`src/rtl/rx_data_buffer.sv`:
```
// ----------------------------------------------------------------------------
// rx_data_buffer
//   Byte FIFO between the USB receive path (writer) and an AHB-side consumer
//   (reader). The head byte is shown ahead on rx_data without a read strobe.
//   Occupancy/empty/full come straight from registered state, so the strobes
//   have no combinational path to them.
//
// Optional feature:
//   RX_BUFFER_OVERFLOW_FLAG_EN defined   -> overflow_err is a sticky flag that
//                                           is set when a write is dropped
//                                           because the buffer is full. It is
//                                           cleared by flush or reset.
//   RX_BUFFER_OVERFLOW_FLAG_EN undefined -> overflow_err is tied to 0.
//
// Parameters:
//   DEPTH                : entries, power of two, 4..64
//
// Ports:
//   clk                  : system clock, rising edge
//   n_rst                : asynchronous active-low reset (also clears array)
//   store_rx_packet_data : write strobe, one byte per asserted cycle
//   rx_packet_data[7:0]  : write data
//   get_rx_data          : read strobe, one byte per asserted cycle
//   flush                : synchronous clear, overrides same-cycle store/get
//   rx_data[7:0]         : head byte, valid while buffer_empty = 0
//   buffer_occupancy[6:0]: entry count, 0..DEPTH
//   buffer_empty         : occupancy == 0
//   buffer_full          : occupancy == DEPTH
//   overflow_err         : sticky dropped-write flag (see above)
// ----------------------------------------------------------------------------
module rx_data_buffer #(
    parameter int DEPTH = 64
) (
    input  logic       clk,
    input  logic       n_rst,
    input  logic       store_rx_packet_data,
    input  logic [7:0] rx_packet_data,
    input  logic       get_rx_data,
    input  logic       flush,
    output logic [7:0] rx_data,
    output logic [6:0] buffer_occupancy,
    output logic       buffer_empty,
    output logic       buffer_full,
    output logic       overflow_err
);

    localparam int AW = $clog2(DEPTH);

    logic [7:0]    mem_q [DEPTH];
    logic [7:0]    mem_d [DEPTH];
    logic [AW-1:0] wr_ptr_q, wr_ptr_d;
    logic [AW-1:0] rd_ptr_q, rd_ptr_d;
    logic [6:0]    occ_q, occ_d;

    logic empty, full;
    logic do_wr, do_rd;

    assign empty = (occ_q == 7'd0);
    assign full  = (occ_q == 7'(DEPTH));

    // A read frees the head slot in the same cycle, so a full buffer still
    // accepts a write when a read accompanies it. When full, wr_ptr equals
    // rd_ptr: the new byte lands in the slot being consumed.
    assign do_rd = get_rx_data && !empty;
    assign do_wr = store_rx_packet_data && (!full || get_rx_data);

    always_comb begin
        mem_d    = mem_q;
        wr_ptr_d = wr_ptr_q;
        rd_ptr_d = rd_ptr_q;
        occ_d    = occ_q;
        if (flush) begin
            // Contents are left alone; only the bookkeeping is cleared.
            wr_ptr_d = '0;
            rd_ptr_d = '0;
            occ_d    = 7'd0;
        end else begin
            if (do_wr) begin
                mem_d[wr_ptr_q] = rx_packet_data;
                wr_ptr_d        = wr_ptr_q + AW'(1);
            end
            if (do_rd) begin
                rd_ptr_d = rd_ptr_q + AW'(1);
            end
            occ_d = occ_q + {6'd0, do_wr} - {6'd0, do_rd};
        end
    end

    always_ff @(posedge clk or negedge n_rst) begin
        if (!n_rst) begin
            for (int i = 0; i < DEPTH; i++) begin
                mem_q[i] <= 8'h00;
            end
            wr_ptr_q <= '0;
            rd_ptr_q <= '0;
            occ_q    <= 7'd0;
        end else begin
            mem_q    <= mem_d;
            wr_ptr_q <= wr_ptr_d;
            rd_ptr_q <= rd_ptr_d;
            occ_q    <= occ_d;
        end
    end

`ifdef RX_BUFFER_OVERFLOW_FLAG_EN
    logic ovf_q, ovf_d;

    always_comb begin
        ovf_d = ovf_q;
        if (flush) begin
            ovf_d = 1'b0;
        end else if (store_rx_packet_data && full && !get_rx_data) begin
            ovf_d = 1'b1;
        end
    end

    always_ff @(posedge clk or negedge n_rst) begin
        if (!n_rst) begin
            ovf_q <= 1'b0;
        end else begin
            ovf_q <= ovf_d;
        end
    end

    assign overflow_err = ovf_q;
`else
    assign overflow_err = 1'b0;
`endif

    // When empty, rx_data holds whatever the array has at rd_ptr (stable).
    assign rx_data          = mem_q[rd_ptr_q];
    assign buffer_occupancy = occ_q;
    assign buffer_empty     = empty;
    assign buffer_full      = full;

endmodule
```
`config.mk`:
```
export PLATFORM = asap7
export DESIGN_NAME = rx_data_buffer
export DESIGN_NICKNAME = d
export VERILOG_FILES = /design/src/rtl/rx_data_buffer.sv
export SDC_FILE = /design/constraint.sdc
export NUM_CORES = 1
export LEC_CHECK = 0
export ABC_CLOCK_PERIOD_IN_PS = 650
export BUFFER_PORTS_ARGS = -buffer_cell BUFx3_ASAP7_75t_R
export CORE_MARGIN = 1
export CORE_UTILIZATION = 50
export CORNER = WC
export DETAILED_ROUTE_END_ITERATION = 6
export PLACE_DENSITY = 0.68
export REMOVE_ABC_BUFFERS = 1
export SLEW_MARGIN = 40
export SYNTH_ARGS = -nofsm -noshare
export SYNTH_HDL_FRONTEND = slang
export SYNTH_SLANG_ARGS = --single-unit
```
`constraint.sdc`:
```
# times in ps, capacitances in fF
create_clock -name clk -period 650 [get_ports clk]
set_input_delay 65 -clock clk [delete_from_list [all_inputs] [get_ports clk]]
set_output_delay 65 -clock clk [all_outputs]
set_load 3 [all_outputs]
```
==> flow_metrics.env, run 1 <==
export IMPL_reg2reg_from="buffer_occupancy[4]"
export IMPL_slew_viol_final=0
export IMPL_syn_inst=2812
export IMPL_clock_latency_ps=151
export IMPL_violations="negative setup slack"
export IMPL_gp_congestion=0.596
export IMPL_vdd_drop_max_mv=2.31
export IMPL_fill_cells=4144
export IMPL_critPathKind="reg2out"
export IMPL_switchingPower_mw=0.604
export IMPL_setup_tns_ps=-758
export IMPL_maxCapViolCount=0
export IMPL_rsz0062_at_grt="yes"
export IMPL_die_x_um=30.7
export IMPL_arrival_ps=684
export IMPL_vias_per_cell=7.98
export IMPL_post_route_util=0.569
export IMPL_swShare=0.328
export IMPL_p_int_mw=1.23
export IMPL_leakage_nw=5620
export IMPL_start_util=0.503
export IMPL_max_freq_ghz=1.34
export IMPL_wl_um=10200
export IMPL_layout_drive_gt1_share=0.323
export IMPL_synth_top_area_frac=0.488
export IMPL_rr_worst_depth=11
export IMPL_grt_pass1_vias=25700
export IMPL_cts_tree="done"
export IMPL_hold_violations=0
export IMPL_r2r_end="buffer_occupancy[6]"
export IMPL_die_h_um=30.7
export IMPL_grt_max_degree=91
export IMPL_globalRouteOverflowTotal=0
export IMPL_p_comb_frac=0.328
export IMPL_period_needed_ps=749
export IMPL_drtIter0Drc=730
export IMPL_required_ps=585
export IMPL_clock_path_buffers=3
export IMPL_clk_pin_slew_ps=24
export IMPL_crit_start="rd_ptr_q[0]"
export IMPL_slew_headroom=0.417
export IMPL_power_clock_fraction=0.307
export IMPL_syn_area_per_cell_um2=0.147
export IMPL_wl_per_cell_um=2.78
export IMPL_ys_top_cells_by_area="DFFASRHQNx1, NAND2x1, OA21x2"
export IMPL_root_buffer="BUFx8"
export IMPL_syn_area_um2=413
export IMPL_ys_ff_latch=531
export IMPL_portBuffers=29
export IMPL_num_vias=29300
export IMPL_ctsHtreeMaxLevel=1
export IMPL_cp_start_kind="register"
export IMPL_crit_path_max_fanout=9
export IMPL_antenna_left=0
export IMPL_fin_nets=3398
export IMPL_crit_path_end_kind="output port"
export IMPL_dieArea_um2=944
export IMPL_reg2reg_setup_slack_ps=30
export IMPL_yosys_warnings=1
export IMPL_area_growth_syn_to_layout_pct=13.3
export IMPL_hpwlAfterDp_um=6610
export IMPL_p_per_area_nw_per_um2=3940
export IMPL_core_area_um2=821
export IMPL_cts_buffers=31
export IMPL_cp_endpoint="rx_data[0]"
export IMPL_grt_pass1_wl_um=15200
export IMPL_drtPass1Iterations=5
export IMPL_worst_slack_ps=-98.7
export IMPL_insertedDiodeCount=0
export IMPL_worst_slew_pin_slew_ps=187
export IMPL_synth_flop_cell="DFFASRHQNx1"
export IMPL_io_pins=31
export IMPL_final_common_cell="NAND2x1"
export IMPL_clock_sinks=531
export IMPL_layout_common_cells="NAND2x1, DFFASRHQNx1, TIEHIx1"
export IMPL_yosysTopAreaCell="DFFASRHQNx1"
export IMPL_async_reset_ff_frac=1.00
export IMPL_yosys_cell_types_count=44
export IMPL_min_path_type="in2reg"
export IMPL_drc_errors=0
export IMPL_pre_cts_slack_ps=33.9
export IMPL_grtUsageTotal=0.128
export IMPL_outcome="finished, violations left"
export IMPL_period_share=1.15
export IMPL_yosysSeqAreaShare=0.488
export IMPL_fin_skew_ps=17.2
export IMPL_setup_viol=8
export IMPL_rows=106
export IMPL_seqPwrFrac=0.365
## registers in the layout, indices dropped and copies added, names as in the netlist
register and count:
mem_q 512, buffer_occupancy 7, rd_ptr_q 6, wr_ptr_q 6
## worst max-delay path, stage by stage, from the launching register on
cell	delay (ps)
DFFASRHQNx1	101
BUFx6f	42
BUFx12f	35
BUFx12f	35
BUFx12f	32
AND2x2	30
AO21x1	31
AO221x1	59
OAI22x1	33
OA22x2	44
AO221x1	44
BUFx3	40
## metal layers
metal  routed length (µm)  track usage
M3                   5130        0.265
M7                      0            0
M2                   3570        0.323
M4                   1350       0.0246
M5                    164       0.0158
M6                      0            0
## cell usage after synthesis, drive strengths merged (7+ instances only)
cell type,instances
BUF,253
AO21,282
AND4,7
AND3,133
AOI22,14
AO221,25
INV,125
DFFASRHQN,531
OA21,421
OR4,9
OAI21,16
OA211,103
XNOR2,11
NOR2,18
OR3,36
NAND2,577
AO22,23
AO222,9
AND2,170
OR2,13
## timing repair
item	CTS	global route
endpoints found under the hold margin	98	20
pin swaps	14	5
cloned	12	3
setup buffers	14	0
hold buffers	15	5
endpoints found under the setup margin	8	8
## power by group through the flow
stage | sequential [mW] | clock (mW) | combinational, mW
finish | 0.672 | 0.564 | 0.603
floorplan | 0.714 | 0 | 0.265
global placement | 0.686 | 0 | 0.506
CTS | 0.672 | 0.566 | 0.587
global route | 0.673 | 0.590 | 0.626
detailed placement | 0.687 | 0 | 0.511
## layout make-up
class,count,area [µm²],share of cell area
Inverter,125,5.66,0.0121
Timing Repair Buffer,262,31.2,0.0668
Multi-Input combinational cell,1901,186,0.397
Tie cell,532,23.3,0.0498
Clock inverter,5,0.467,0.000998
Clock buffer,48,11.9,0.0255
Tap cell,266,7.76,0.0166
Sequential cell,531,201,0.431
## how the worst min path moves through the flow
stage                       from                   to  depth (start not counted)
6_report       rx_packet_data[2]            mem_q[90]                          3
3_3_place_gp               n_rst            mem_q[93]                          1
3_5_place_dp               n_rst            mem_q[67]                          1
5_1_grt        rx_packet_data[2]            mem_q[82]                          3
2_1_floorplan              n_rst  buffer_occupancy[0]                          0
4_1_cts        rx_packet_data[2]            mem_q[90]                          2
## logic make-up after synthesis
family / Yosys count / synth area share
XOR/XNOR: 11 / 0.00428
AO/OA/AOI/OAI: 913 / 0.230
buffers and inverters: 378 / 0.0626
adder cells (fa/ha/maj): 1 / 0.000495
other: 2 / 0.000212
AND/OR/NAND/NOR: 976 / 0.215
flip-flops: 531 / 0.488
## stage by stage
step                      power, mW  area [µm²]  hold WS [ps]  instances
final                          1.84         467          6.97       3670
after floorplan               0.979         415          36.8       3089
after CTS                      1.83         463          1.06       3648
after global placement         1.19         438          86.9       3519
after global routing           1.89         467          1.18       3670
after detailed placement       1.20         443          87.7       3554
No activity file was read; power rests on OpenSTA's default activity.
==> run 2: changes to the inputs <==
- ABC_AREA: unset -> 1
==> run 2 against run 1 <==
Effect of this change:
- the run still ends with negative setup slack unresolved
- sequential cell count unchanged
- register-to-register slack got worse by 4 ps
- sequential share of layout area shrank 4.3 points
- non-clock buffer count fell by 1
- area after synthesis rose by 12%
- setup slack gained 58 ps
- via count is 20% higher
- sequential power rose by 7.3%
- critical path depth grew 1
- critical endpoint is now rx_data[5]
==> flow_metrics.env, run 2 <==
export IMPL_outcome="finished, violations left"
export IMPL_violations="negative setup slack"
export IMPL_drc_errors=0
export IMPL_power_clock_fraction=0.306
export IMPL_whs_ps=8.74
export IMPL_start_util=0.504
export IMPL_yosys_warnings=1
export IMPL_worst_slew_pin_slew_ps=200
export IMPL_swShare=0.341
export IMPL_place_area_um2=491
export IMPL_antenna_left=0
export IMPL_setup_viol=8
export IMPL_async_reset_ff_frac=1.00
export IMPL_yosysSeqAreaShare=0.435
export IMPL_min_path_type="in2reg"
export IMPL_dieArea_um2=1050
export IMPL_largest_register="mem_q"
export IMPL_syn_area_um2=463
export IMPL_rsz0062_at_grt="yes"
export IMPL_syn_inst=3468
export IMPL_yosys_cell_count_top_type="AO21x1"
export IMPL_die_x_um=32.4
export IMPL_gp_congestion=0.567
export IMPL_slew_headroom=0.375
export IMPL_p_per_area_nw_per_um2=3850
export IMPL_clock_sinks=531
export IMPL_ys_top_cells_by_area="DFFASRHQNx1, AO21x1, OR3x1"
export IMPL_wl_per_cell_um=2.97
export IMPL_ys_ff_latch=531
export IMPL_cts_tree="done"
export IMPL_grt_pass1_vias=30000
export IMPL_arrival_ps=626
export IMPL_cp_start_kind="register"
export IMPL_yosys_top_cells_count="AO21x1, DFFASRHQNx1, OR3x1, NAND2x1, BUFx2"
export IMPL_switchingPower_mw=0.681
export IMPL_die_h_um=32.4
export IMPL_dpl_cell_count=4104
export IMPL_grt_pass1_wl_um=18500
export IMPL_insertedDiodeCount=0
export IMPL_largest_reg_flops=512
export IMPL_final_common_cell="AO21x1"
export IMPL_syn_area_per_cell_um2=0.134
export IMPL_ctsHtreeMaxLevel=2
export IMPL_critPathKind="reg2out"
export IMPL_worst_slack_ps=-41.1
export IMPL_core_area_um2=919
export IMPL_wl_um=12600
export IMPL_root_buffer="BUFx8"
export IMPL_globalRouteOverflowTotal=0
export IMPL_leakage_nw=6010
export IMPL_crit_path_max_fanout=12
export IMPL_clk_pin_slew_ps=22
export IMPL_stdcell_area_um2=519
export IMPL_cts_buffers=34
export IMPL_max_freq_ghz=1.45
export IMPL_maxCapViolCount=0
export IMPL_period_needed_ps=691
export IMPL_vias_per_cell=8.32
export IMPL_required_ps=585
export IMPL_io_pins=31
export IMPL_crit_path_end_kind="output port"
export IMPL_portBuffers=29
export IMPL_finalPower_mw=2.00
export IMPL_hold_violations=0
export IMPL_seqPwrFrac=0.361
export IMPL_grt_max_degree=88
export IMPL_synth_flop_cell="DFFASRHQNx1"
export IMPL_fin_skew_ps=12.6
export IMPL_layout_drive_gt1_share=0.155
export IMPL_synth_top_area_frac=0.435
export IMPL_pre_cts_slack_ps=39.8
export IMPL_grtUsageTotal=0.141
export IMPL_drtIter0Drc=893
export IMPL_slew_viol_final=0
export IMPL_layout_common_cells="AO21x1, DFFASRHQNx1, TIEHIx1"
export IMPL_vdd_drop_max_mv=2.27
export IMPL_hpwlAfterDp_um=7070
export IMPL_drtPass1Iterations=4
export IMPL_p_int_mw=1.31
export IMPL_area_growth_syn_to_layout_pct=12.0
export IMPL_fill_cells=4886
export IMPL_p_comb_frac=0.334
export IMPL_fin_nets=3947
export IMPL_clock_latency_ps=134
export IMPL_stdcell_count=4236
export IMPL_yosysTopAreaCell="DFFASRHQNx1"
export IMPL_period_share=1.06
export IMPL_yosys_cell_types_count=34
export IMPL_num_vias=35200
export IMPL_rows=112
export IMPL_clock_path_buffers=3
## run 2: changes by cell type after synthesis, sizes merged, moves of 109 or more
| cell | change |
|---|---|
| OA21 | -214 |
| AND2 | -160 |
| NOR2 | +185 |
| BUF | +109 |
| AND3 | -114 |
| AO21 | +375 |
| OR3 | +482 |
| AOI21 | +151 |
## run 2: final cells by class
type                       count  area (µm²)  share of cell area
clock buffer                  50        13.0              0.0252
clock inverter                 8       0.656             0.00126
inverter                     131        6.65              0.0128
multi-input combinational   2442         229               0.441
sequential                   531         201               0.388
tap                          281        8.19              0.0158
tie                          532        23.3              0.0449
timing repair buffer         261        36.8              0.0710
## run 2: power groups by stage
stage / sequential [mW] / clock (mW) / combinational, mW
floorplan: 0.756 / 0 / 0.589
global placement: 0.736 / 0 / 0.597
detailed placement: 0.736 / 0 / 0.607
CTS: 0.722 / 0.609 / 0.635
global route: 0.722 / 0.631 / 0.693
finish: 0.721 / 0.611 / 0.667
## run 2: logic make-up (layout without fill, tap and decap cells)
kind of cell | count (synthesis) | after routing | share of synthesized area
adders and majority gates | 1 | 1 | 0.000441
buffers and inverters | 493 | 450 | 0.0714
DFF | 531 | 531 | 0.435
and+or+nand+nor | 1281 | 1281 | 0.246
AOI/OAI and AO/OA | 1150 | 1150 | 0.244
other | 2 | 532 | 0.000189
xor gates and xnor gates | 10 | 10 | 0.00346
## run 2: per-layer routing
| layer | global-route usage | vias to the layer above | part of all wire | wire length, µm |
|---|---|---|---|---|
| M1 | - | 12100 | - | - |
| M2 | 0.350 | 20100 | 0.34 | 4260 |
| M3 | 0.296 | 2933 | 0.50 | 6350 |
| M4 | 0.0286 | 165 | 0.14 | 1770 |
| M5 | 0.0156 | 0 | 0.016 | 203 |
| M6 | 0 | 0 | 0 | 0 |
| M7 | 0 | - | 0 | 0 |
## run 2: metrics by stage
stage / TNS (ps) / utilization
finish: -279 / 0.564
global route: -473 / 0.564
global placement: 0 / 0.528
detailed placement: 0 / 0.534
CTS: -318 / 0.554
floorplan: -176247 / -
## run 2: worst paths after layout
check,end,slack [ps],startpoint,cells after the start
setup / recovery,rx_data[5],-41,rd_ptr_q[0],12
hold / removal,buffer_occupancy[2],9,flush,4
setup reg to reg,mem_q[283],26,buffer_occupancy[4],12
hold reg to reg,mem_q[89],100,mem_q[89],2
max in group asynchronous,mem_q[424],479,n_rst,6
min in group asynchronous,mem_q[500],9,n_rst,4
## run 2: worst max-delay path, cell delays in order (launching register included)
cell         delay, ps
DFFASRHQNx1         92
BUFx6f              42
INVx8               25
BUFx12f             35
BUFx12f             34
NOR2x1              16
OA21x2              38
OA21x2              41
OAI21x1             22
AOI21x1             30
OAI21x1             35
NAND2x1             31
BUFx3               40
## run 2: repair_timing
item,in CTS,in global routing
setup endpoints to repair,8,15
gates cloned,7,4
hold buffers,15,1
pin swaps,14,20
hold endpoints to repair,84,2
setup buffers,9,11
